==> src/rtl/uart_autobaud_detector.sv <==
// uart_autobaud_detector: times the 0x55 sync character on UxRX against BRGCLK and loads the bit-period divisor.
// Define UART_ABD_ROUND_EN for a round-to-nearest divisor; otherwise the divisor is truncated.
module uart_autobaud_detector #(
    parameter int          CNT_W      = 16,
    parameter int          SYNC_FALLS = 4,
    parameter logic [15:0] RESET_DIV  = 16'd104
) (
    input  logic             BRGCLK,
    input  logic             rst_n,
    input  logic             ABAUD,
    input  logic             UxRX,
    output logic [CNT_W-1:0] brg_div,
    output logic [CNT_W-1:0] span,
    output logic             abd_busy,
    output logic             UxRXIF,
    output logic             ABDOVF
);
    localparam int SH = $clog2(SYNC_FALLS) + 1;
    localparam int FW = $clog2(SYNC_FALLS + 1);

    typedef enum logic [2:0] {IDLE, WAIT_IDLE, WAIT_START, MEASURE, DONE} state_t;

    state_t           state, state_d;
    logic             rx_m, rx_s, rx_s_q, fall;
    logic [CNT_W-1:0] cnt;
    logic [FW-1:0]    falls;
    logic [CNT_W:0]   cnt_inc;
    logic [CNT_W+1:0] div_sum;
    logic             complete, ovf, busy_d, if_d;

    assign fall     = rx_s_q & ~rx_s;
    assign cnt_inc  = {1'b0, cnt} + (CNT_W+1)'(1);
    assign complete = (state == MEASURE) && fall && (falls == FW'(SYNC_FALLS - 1));
    // abort outranks overflow, so a dropped ABAUD never raises the flag
    assign ovf      = (state == MEASURE) && (&cnt) && !complete && ABAUD;
`ifdef UART_ABD_ROUND_EN
    assign div_sum  = {1'b0, cnt_inc} + (CNT_W+2)'(SYNC_FALLS);
`else
    assign div_sum  = {1'b0, cnt_inc};
`endif

    always_ff @(posedge BRGCLK or negedge rst_n) begin
        if (!rst_n) {rx_m, rx_s, rx_s_q} <= 3'b111;
        else        {rx_m, rx_s, rx_s_q} <= {UxRX, rx_m, rx_s};
    end

    always_ff @(posedge BRGCLK or negedge rst_n) begin
        if (!rst_n) state <= IDLE;
        else        state <= state_d;
    end

    always_comb begin
        state_d = state;
        case (state)
            IDLE:       state_d = ABAUD ? WAIT_IDLE : IDLE;
            WAIT_IDLE:  state_d = !ABAUD ? IDLE : rx_s ? WAIT_START : WAIT_IDLE;
            WAIT_START: state_d = !ABAUD ? IDLE : fall ? MEASURE : WAIT_START;
            MEASURE:    state_d = complete ? DONE : (!ABAUD || &cnt) ? IDLE : MEASURE;
            default:    state_d = IDLE;
        endcase
    end

    always_comb begin
        busy_d = (state_d == WAIT_IDLE) || (state_d == WAIT_START) || (state_d == MEASURE);
        if_d   = (state_d == DONE);
    end

    always_ff @(posedge BRGCLK or negedge rst_n) begin
        if (!rst_n) begin
            abd_busy <= 1'b0;
            UxRXIF   <= 1'b0;
            ABDOVF   <= 1'b0;
            cnt      <= '0;
            falls    <= '0;
            span     <= '0;
            brg_div  <= CNT_W'(RESET_DIV);
        end else begin
            abd_busy <= busy_d;
            UxRXIF   <= if_d;
            ABDOVF   <= (state == IDLE && ABAUD) ? 1'b0 : (ovf ? 1'b1 : ABDOVF);
            cnt      <= (state == MEASURE) ? cnt_inc[CNT_W-1:0] : '0;
            falls    <= (state == MEASURE) ? falls + FW'(fall) : '0;
            span     <= complete ? cnt_inc[CNT_W-1:0] : span;
            brg_div  <= complete ? CNT_W'(div_sum >> SH) : brg_div;
        end
    end
endmodule

==> config.mk <==
export PLATFORM = ihp-sg13g2
export DESIGN_NAME = uart_autobaud_detector
export DESIGN_NICKNAME = d
export VERILOG_FILES = /design/src/rtl/uart_autobaud_detector.sv
export SDC_FILE = /design/constraint.sdc
export NUM_CORES = 1
export LEC_CHECK = 0
export BUFFER_PORTS_ARGS = -buffer_cell sg13g2_buf_2
export CAP_MARGIN = 30
export CORE_ASPECT_RATIO = 1.5
export CORE_MARGIN = 35
export CORE_UTILIZATION = 56
export CTS_BUF_LIST = sg13g2_buf_8
export DETAILED_ROUTE_END_ITERATION = 6
export PLACE_DENSITY = 0.8
export SLEW_MARGIN = 20
export SYNTH_ARGS = -nofsm -noshare
export SYNTH_HDL_FRONTEND = slang
export SYNTH_SLANG_ARGS = --single-unit
==> constraint.sdc <==
create_clock -name BRGCLK -period 1.4 [get_ports BRGCLK]
set_clock_uncertainty 0.1 [all_clocks]
set_input_delay 0.07 -clock BRGCLK [delete_from_list [all_inputs] [get_ports BRGCLK]]
set_output_delay 0.07 -clock BRGCLK [all_outputs]
set_load 0.01 [all_outputs]
==> results of run 1 <==
worst max-delay path, cell delays in order (launching register included):
cell      delay, ps
dfrbpq_1        230
nand4_1         130
buf_1           150
buf_1           130
nor3_2          150
xnor2_1         150
o21ai_1          90
final timing paths:
kind | cells past startpoint | to | start | slack (ps)
max | 6 | span[11]$_DFFE_PN0P_ | cnt[0]$_DFF_PN0_ | 150
min | 1 | brg_div[5]$_DFFE_PN1P_ | rst_n | 20
max reg2reg | 6 | span[11]$_DFFE_PN0P_ | cnt[0]$_DFF_PN0_ | 150
min reg2reg | 0 | rx_s$_DFF_PN1_ | rx_m$_DFF_PN1_ | 100
max in group asynchronous | 3 | cnt[9]$_DFF_PN0_ | rst_n | 720
min in group BRGCLK | 0 | rx_s$_DFF_PN1_ | rx_m$_DFF_PN1_ | 100
synthesized netlist by cell type, drive strengths merged:
| cell | instances | area (µm²) |
|---|---|---|
| nor2b | 1 | 9.07 |
| nor2 | 25 | 181 |
| nor4 | 4 | 76.2 |
| a21o | 1 | 12.7 |
| nand2b | 2 | 18.1 |
| or2 | 2 | 18.1 |
| nand2 | 23 | 167 |
| or3 | 2 | 27.2 |
| nand4 | 6 | 65.3 |
| dfrbpq | 47 | 2300 |
| nand3b | 3 | 38.1 |
| nor3 | 3 | 34.5 |
| nand3 | 5 | 45.4 |
| o21ai | 21 | 191 |
| mux2 | 3 | 54.4 |
| tielo | 1 | 7.26 |
| xor2 | 4 | 58.1 |
| a21oi | 7 | 63.5 |
| inv | 9 | 50.8 |
| buf | 19 | 163 |
| and2 | 1 | 9.07 |
| xnor2 | 12 | 174 |
layer usage:
metal,up-vias,share of wire [%]
Metal1,801,-
Metal3,10,42
Metal4,0,1.0
Metal5,-,0
Metal2,657,57
cell type report:
class | count | area, µm²
clock buffer | 9 | 212
tie | 2 | 14.5
multi-input combinational | 125 | 1240
sequential | 47 | 2300
timing repair buffer | 60 | 513
clock inverter | 1 | 5.44
inverter | 9 | 50.8
fill | 304 | 1960
flip-flops by register name, summed over array words and instances, names as in the netlist:
signal,count
brg_div,5
rx_m,1
UxRXIF,1
cnt,16
span,15
ABDOVF,1
rx_s,1
rx_s_q,1
falls,3
state,2
abd_busy,1
placed cells by master, fill, tap and decap left out, drive strengths merged:
| cell type | n |
|---|---|
| dlygate4sd3 | 1 |
| nor4 | 4 |
| a21o | 1 |
| nor2 | 25 |
| dfrbpq | 47 |
| inv | 10 |
| nand4 | 6 |
| a21oi | 7 |
| nor3 | 3 |
| nand2b | 2 |
| nand3 | 5 |
| or3 | 2 |
| tielo | 2 |
| xor2 | 4 |
| nor2b | 1 |
| or2 | 2 |
| nand3b | 3 |
| mux2 | 3 |
| o21ai | 21 |
| xnor2 | 12 |
| buf | 68 |
| and2 | 1 |
| nand2 | 23 |
report_power, final:
part / internal [µW] / switching, µW
Sequential: 1850 / 16.3
Combinational: 27.0 / 54.8
Clock: 474 / 308
kinds of logic after synthesis:
logic type / after synthesis / synth area share (%)
buffers and inverters: 28 / 5.68
multiplexers: 3 / 1.45
XOR/XNOR: 16 / 6.17
flip-flops: 47 / 61.1
AND/OR/NAND/NOR: 77 / 18.3
other: 1 / 0.193
AO/OA/AOI/OAI: 29 / 7.08
through the flow:
| step | utilization, % | instances | setup slack [ps] | power (µW) | hold WS (ps) |
|---|---|---|---|---|---|
| after CTS | 68.9 | 253 | 150 | 2740 | 14.3 |
| after global placement | 65.2 | 242 | 177 | 1960 | 77.8 |
| final | 68.9 | 253 | 153 | 2730 | 17.9 |
| after detailed placement | 65.2 | 242 | 163 | 1960 | 83.3 |
| after floorplan | - | 202 | 271 | 1920 | 20.8 |
| after global routing | 68.9 | 253 | 45.2 | 2810 | 11.5 |
==> results.md, run 1 <==
- Yosys reg bits: 47
- Post-CTS setup buffers: 0
- Grt Metal4 use: 0%
- Final-report setup violation count: 0
- CTS-repair resized insts: 0
- Clock Tree Root: buf_8
- Max Slew Vio Count: 0
- Synth cell types: 28
- Post-route cell area: 4340 µm²
- Cell row count: 25
- Mean Syn Cell Area: 18.7 µm²
- Crit Path Class: flop to flop
- Remaining DRCs: 0
- Rel. slew slack: between 80% and 90%
- Vias after detailed routing: 1468
- Metal2 usage: 10.2%
- Metal3 wire len: between 2 and 3 mm
- Total grt overflow: 0
- Post-route ant nets: 0
- Static leakage: between 0.1 and 0.15 µW
- Global-route wire length before repair: around 10 mm
- CTS Sinks: 47
- Global Route Metal3 Usage: under 10%
- Num CTS Buffers: 9
- Metal4 WL: between 60 and 70 µm
- Clock transition at the registers of the reported paths: roughly 30 ps
- Nets: 258
- DRT Pass-1 Iters: 4
- Tmin final: 1250 ps
- Die area: about 23000 µm²
- Initial cell density of the core: 59.7%
- Wire per inst: around 26 µm
- Global Route Usage Sum: about 4.0%
- Die width: roughly 140 µm
- RSZ-0062 raised after global routing: no
- Cell count after synthesis: between 200 and 250
- Max-cap violation count: 0
- Register area share after synthesis: about three fifths
- Outcome: complete, no violations
- GPL Wtd Cong: around 0.52
- Final setup TNS: 0 ps
- Placed inst area: around 4100 µm²
- PortBufs: 36
- Crit path DAT: between 1000 and 1500 ps
- Crit Path Max Fanout: 6
- Antenna violations before repair: 0
- HPWL Detailed: ~5.3 mm
- Number of global-route vias before repair: around 1500
- Die Height: 170 µm
- Final Hold Fails: 0
- IO Count: 39
- Share of cells above drive strength 1: between 20% and 30%
- CTS tree: built
- Syn Std Cell Area: approximately 3800 µm²
- Fmax achieved: 0.802 GHz
- ANT cells: 0
- Hold Path Class: input port to asynchronous set/reset pin
- Wl on Metal2: about 3.7 mm
- Worst-Margin Slew: around 260 ps
- Element type at the critical path end: flop
- Startpoint Class: flop
- Max-fanout violation count: 0
- Peak supply drop: roughly 0.0057 V
- Vias per Instance: 5.80
- Maximum clock insertion buffer count: 2
- Area delta synth->final: 15.3%
- Core ar.: ~6300 µm²
- CTS H-Tree Depth: 3
- Hold Buf Count CTS: 1
- Worst EP required: 1350 ps
- Initial DRC count: 66
- Cell Pwr Density: 628 nW/µm²
- # Taps: 0
- Final wirelength: 6.51 mm
- Yosys Warn Count: 1
- Largest net degree at the start of global routing: 9
- Fin crit share: between 80 and 90%
- Worst-Skew Late Latency: about 170 ps
- Busiest grt layer: Metal2
(Power assumes the default switching activity.)
==> inputs of run 2 (changes only) <==
RECOVER_POWER = 100   (was unset)
==> results.md, run 2 (same netlist as run 1, synthesis figures left out) <==
- Setup ws final: 165 ps (+12.1 ps)
- Core ar.: 6310 µm² (unchanged)
- Worst EP required: 1350 ps (about the same)
- Number of global-route vias before repair: 1526 (unchanged)
- Final wirelength: 6.44 mm (-0.98%)
- Sequential power share: 68.4% (about the same)
- Initial cell density of the core: 59.7% (unchanged)
- CTS H-Tree Depth: 3 (unchanged)
- Static leakage: 0.145 µW (-0.52%)
- Max Slew Vio Count: 0 (unchanged)
- Rel. slew slack: 90.4% (+0.80 points)
- Hold Buf Count CTS: 1 (unchanged)
- Element type at the critical path end: flop
- CTS tree: built
- Max-cap violation count: 0 (unchanged)
- Crit path DAT: 1180 ps (about the same)
- ANT cells: 0 (unchanged)
- Design Power: 2720 µW (-0.13%)
- Most flop-heavy register: cnt
- GPL Wtd Cong: 0.517 (unchanged)
- Num CTS Buffers: 9 (unchanged)
- Total grt overflow: 0 (unchanged)
- Maximum clock insertion buffer count: 2 (unchanged)
- Final-report setup violation count: 0 (unchanged)
- Post-route ant nets: 0 (unchanged)
- Worst-Skew Late Latency: 170 ps (about the same)
- DRT Pass-1 Iters: 4 (unchanged)
- CTS Sinks: 47 (unchanged)
- Layout Utilization: 67.7% (-1.2 points)
- Clock power frac: 28.7% (about the same)
- Die area: 23300 µm² (unchanged)
- Max-fanout violation count: 0 (unchanged)
- Crit Path Class: flop to flop
- CTS-repair resized insts: 0 (unchanged)
- Biggest regs: cnt: 16 flops, span: 15 flops, brg_div: 5 flops
- Antenna violations before repair: 0 (unchanged)
- Combinational share of power: 3.0% (about the same)
- IO Count: 39 (unchanged)
- Area delta synth->final: 13.2%
- Most common cell after layout, fill and taps aside: buf_1
- # Taps: 0 (unchanged)
- Remaining DRCs: 0 (unchanged)
- Dpl ws: 163 ps (unchanged)
- Fin crit share: 88.2% (-0.86 points)
- Vias after detailed routing: 1463 (-0.34%)
- Largest net degree at the start of global routing: 9 (unchanged)
- Post-CTS setup buffers: 0 (unchanged)
- Most frequent cells in the layout: buf_1 (56), dfrbpq_1 (47), nor2_1 (25)
- HPWL Detailed: 5.27 mm (unchanged)
- Initial DRC count: 77 (+17%)
- PortBufs: 36 (unchanged)
- Global Route Usage Sum: 3.96% (unchanged)
- Switching Fraction: 13.8% (-0.066 points)
- Cell Int Power: 2350 µW (about the same)
- Startpoint Class: flop
- Die width: 137 µm (unchanged)
- RSZ-0062 raised after global routing: no
- Vias per Instance: 5.78 (-0.34%)
- Final Hold Fails: 0 (unchanged)
- Nets: 258 (unchanged)
- Worst-Margin Slew: 240 ps (-20.0 ps)
- Share of cells above drive strength 1: 6.32% (-15 points)
- Peak supply drop: 0.00599 V (+5.3%)
- Wire per inst: 25.5 µm (-0.98%)
- Fmax achieved: 0.810 GHz (+0.98%)
- Cell Pwr Density: 638 nW/µm² (+1.7%)
- Cell row count: 25 (unchanged)
- Hold Path Class: input port to asynchronous set/reset pin
- Crit Path Max Fanout: 6 (unchanged)
- Placed inst area: 4110 µm² (unchanged)
- Net Switching: 377 µW (-0.60%)
- Final setup TNS: 0 ps (unchanged)
- Die Height: 170 µm (unchanged)
- Post-route cell area: 4270 µm² (-1.8%)
- Clock Tree Root: buf_8
- Worst R2R Path Depth: 6 (unchanged)
- Global-route wire length before repair: 10.2 mm (unchanged)
- Tmin final: 1240 ps (-12.1 ps)
- Clock transition at the registers of the reported paths: 30 ps (about the same)
- Outcome: complete, no violations
- Max reg flops: 16 (unchanged)
-- run 2: cell count changes in the layout (fill, tap and decap cells not counted) --
cell    before  now
inv_2        1    0
nor4_1       1    2
inv_1        9   10
nor4_2       3    2
buf_1       21   56
buf_2       38    3
-- run 2: critical path: stages (launching register included) --
cell and delay (ps):
dfrbpq_1 230, nand4_1 130, buf_1 140, buf_1 130, nor3_2 150, xnor2_1 150
o21ai_1 90
-- run 2: final cells by class --
class | instances | area [µm²]
Clock inverter | 1 | 5.44
Timing Repair Buffer | 60 | 450
Tie cell | 2 | 14.5
Fill cell | 327 | 2040
Sequential cell | 47 | 2300
Clock buffer | 9 | 212
Multi-Input combinational cell | 125 | 1230
Inverter | 9 | 49.0
-- run 2: per-layer routing --
layer / track usage, % / wire length, µm / vias to the layer above
Metal5: 0 / 0 / -
Metal2: 10.2 / 3670 / 654
Metal4: 0 / 65 / 0
Metal1: - / - / 799
Metal3: 6.11 / 2710 / 10
-- run 2: worst paths after layout --
check	slack (ps)	start	to
max	160	cnt[0]$_DFF_PN0_	span[11]$_DFFE_PN0P_
min	90	rst_n	brg_div[5]$_DFFE_PN1P_
max reg2reg	160	cnt[0]$_DFF_PN0_	span[11]$_DFFE_PN0P_
min reg2reg	100	rx_m$_DFF_PN1_	rx_s$_DFF_PN1_
max in group asynchronous	590	rst_n	cnt[1]$_DFF_PN0_
min in group BRGCLK	90	ABAUD	state[0]$_DFF_PN0_
-- run 2: stage by stage --
step | hold slack [ps] | cells
2_1_floorplan | 20.8 | 202
3_3_place_gp | 77.8 | 242
3_5_place_dp | 83.3 | 242
4_1_cts | 14.3 | 253
5_1_grt | 83.3 | 253
6_report | 85.7 | 253
-- run 2: power groups by stage --
stage	Combinational, µW	Sequential, µW	Clock, µW
after global placement	78.5	1880	0
after global routing	89.9	1860	851
final	80.7	1860	780
after detailed placement	80.8	1880	0
after floorplan	41.4	1880	0
after CTS	82.6	1860	796
==> inputs of run 3 (changes only) <==
BUFFER_PORTS_ARGS = unset   (was -buffer_cell sg13g2_buf_2)
CORE_UTILIZATION = 60   (was 56)
DONT_BUFFER_PORTS = 1   (was unset)
PLACE_DENSITY = 0.82   (was 0.8)
==> results.md, run 3 (same netlist as run 1, synthesis figures left out) <==
- Outcome: complete, but fails checks
- Failing checks: fanout limit
- Antenna violations before repair: 0 (unchanged)
- Clock Tree Root: buf_8
- Final wirelength: 5.92 mm (-8.2%)
- CP endpoint: brg_div[12]$_DFFE_PN0P_
- Tmin final: 1280 ps (+49.3 ps)
- GPL Wtd Cong: 0.498 (-3.7%)
- Largest net degree at the start of global routing: 48 (+39)
- Die Height: 167 µm (-2.0%)
- Initial cell density of the core: 64.6% (+4.8 points)
- Cell Pwr Density: 690 nW/µm² (+8.1%)
- Crit path launch: cnt[0]$_DFF_PN0_
- Num CTS Buffers: 9 (unchanged)
- Switching Fraction: 14.0% (+0.13 points)
- Global-route wire length before repair: 9.09 mm (-11%)
- Nets: 214 (-17%)
- PortBufs: 0 (-100%)
- RSZ-0062 raised after global routing: no
- Max-fanout violation count: 1 (+1)
- Clock power frac: 28.8% (about the same)
- Wl on Metal2: 3.46 mm (-5.8%)
- Worst-Margin Slew: 621 ps (+381 ps)
- Fin crit share: 91.7% (+3.5 points)
- Cell row count: 24 (-4.0%)
- Max Slew Vio Count: 0 (unchanged)
- Post-CTS setup buffers: 0 (unchanged)
- Cell Int Power: 2340 µW (-0.19%)
- Vias after detailed routing: 1350 (-7.7%)
- Max-cap violation count: 0 (unchanged)
- Crit Path Class: flop to flop
- CTS tree: built
- CTS H-Tree Depth: 3 (unchanged)
- Fmax achieved: 0.779 GHz (-3.8%)
- Biggest regs: cnt: 16 flops, span: 15 flops, brg_div: 5 flops
- Peak supply drop: 0.00332 V (-45%)
- Final-report setup violation count: 0 (unchanged)
- Crit path DAT: 1230 ps (+50 ps)
- Net Switching: 381 µW (+0.91%)
- # Taps: 0 (unchanged)
- Rel. slew slack: 75.2% (-15 points)
- HPWL Detailed: 4.49 mm (-15%)
- Post-route ant nets: 0 (unchanged)
- IO Count: 39 (unchanged)
- Static leakage: 0.141 µW (-2.7%)
- Hold Path Class: input port to flop
- Remaining DRCs: 0 (unchanged)
- Slowest cell delay on critical path: 240 ps (about the same)
- Most flop-heavy register: cnt
- Post-route cell area: 3940 µm² (-7.5%)
- Reg2reg start: cnt[0]$_DFF_PN0_
- Element type at the critical path end: flop
- CP max-delay cell: dfrbpq_1
- Non-Filler Instances: 209 (-17%)
- DRT Pass-1 Iters: 4 (unchanged)
- Die area: 22500 µm² (-3.6%)
- Maximum clock insertion buffer count: 2 (unchanged)
- Final Hold Fails: 0 (unchanged)
- Worst EP required: 1340 ps (about the same)
- Total grt overflow: 0 (unchanged)
- # placed instances: 197 (-19%)
- Area delta synth->final: 4.72%
- Most frequent cells in the layout: dfrbpq_1 (47), nor2_1 (25), nand2_1 (23)
- Global Route Usage Sum: 3.74% (-0.23 points)
- Metal4 WL: 86 µm (+32%)
- Initial DRC count: 117 (+52%)
- Metal3 wire len: 2.37 mm (-12%)
- Number of global-route vias before repair: 1338 (-12%)
- Final setup TNS: 0 ps (unchanged)
- Wire per inst: 28.3 µm (+11%)
- Worst-path cell chain: nand4_1, buf_2, buf_1, nor4_2, xnor2_1, o21ai_1
- Startpoint Class: flop
- Worst-Skew Late Latency: 170 ps (about the same)
- Worst R2R End: brg_div[12]$_DFFE_PN0P_
- CTS Sinks: 47 (unchanged)
- Fin Hold WS: 31.4 ps (-54.3 ps)
- Die width: 135 µm (-1.7%)
- Most common cell after layout, fill and taps aside: dfrbpq_1
- Worst R2R Path Depth: 6 (unchanged)
- Placed inst area: 3710 µm² (-9.6%)
- Area of the multi-input gates: 1230 µm² (unchanged)
- Sequential power share: 68.5% (about the same)
- ANT cells: 0 (unchanged)
- Clock transition at the registers of the reported paths: 30 ps (about the same)
- FILL cells: 254 (-22%)
- R2r setup slk: 120 ps (-50 ps)
- Vias per Instance: 6.46 (+12%)
- Max reg flops: 16 (unchanged)
- Sequential Area: 2300 µm² (unchanged)
- Combinational share of power: 2.7% (-0.3 points)
- Core ar.: 5840 µm² (-7.5%)
- Crit Path Max Fanout: 7 (+1)
- Share of cells above drive strength 1: 7.18% (+0.85 points)
- Layout Utilization: 67.6% (about the same)
## run 3: area by class of cell
class                   count  area share (%)
tie cells                   2           0.368
clock inverters             1           0.138
inverters                   9            1.24
clock buffers               9            5.38
multi-input cells         125            31.2
flip-flops and latches     47            58.4
repair buffers             16            3.27
## run 3: how the worst min path moves through the flow
stage               startpoint              endpoint  slack (ps)  depth (start not counted)
floorplan                 UxRX        rx_m$_DFF_PN1_          20                          1
global placement          UxRX        rx_m$_DFF_PN1_          20                          1
detailed placement        UxRX        rx_m$_DFF_PN1_          20                          1
CTS                      rst_n  span[13]$_DFFE_PN0P_         -80                          0
global route             ABAUD    state[0]$_DFF_PN0_          50                          3
finish                   ABAUD    state[0]$_DFF_PN0_          30                          3
## run 3: critical path: cells and delay by family, from the launching register on
kind,cells,cell delay (ps)
simple gates,2,320
xor+xnor,1,140
flops,1,240
buf+inv,2,260
compound gates,1,90
## run 3: timing repair
| action | in CTS | in global routing |
|---|---|---|
| resized for setup | 0 | 1 |
| endpoints found under the setup margin | 0 | 1 |
| hold endpoints to repair | 48 | 47 |
| hold buffers | 1 | 1 |
## run 3: power by group through the flow
| stage | combinational, µW | sequential, µW | clock [µW] |
|---|---|---|---|
| final | 73.0 | 1860 | 785 |
| after global routing | 83.4 | 1870 | 834 |
| after CTS | 56.3 | 1860 | 797 |
| after detailed placement | 54.5 | 1880 | 0 |
| after global placement | 51.3 | 1880 | 0 |
| after floorplan | 41.4 | 1880 | 0 |
## run 3: per-stage QoR
step / setup WS (ps) / power [µW]
floorplan: 271 / 1920
global placement: 174 / 1930
detailed placement: 130 / 1930
CTS: 84.6 / 2720
global route: 11.8 / 2780
finish: 116 / 2720
## run 3: routing by layer
layer | global-route usage (%) | part of all wire (%) | up-vias
Metal1 | - | - | 707
Metal2 | 9.98 | 58 | 625
Metal3 | 5.38 | 40 | 18
Metal4 | 0.0196 | 1.5 | 0
Metal5 | 0 | 0 | -
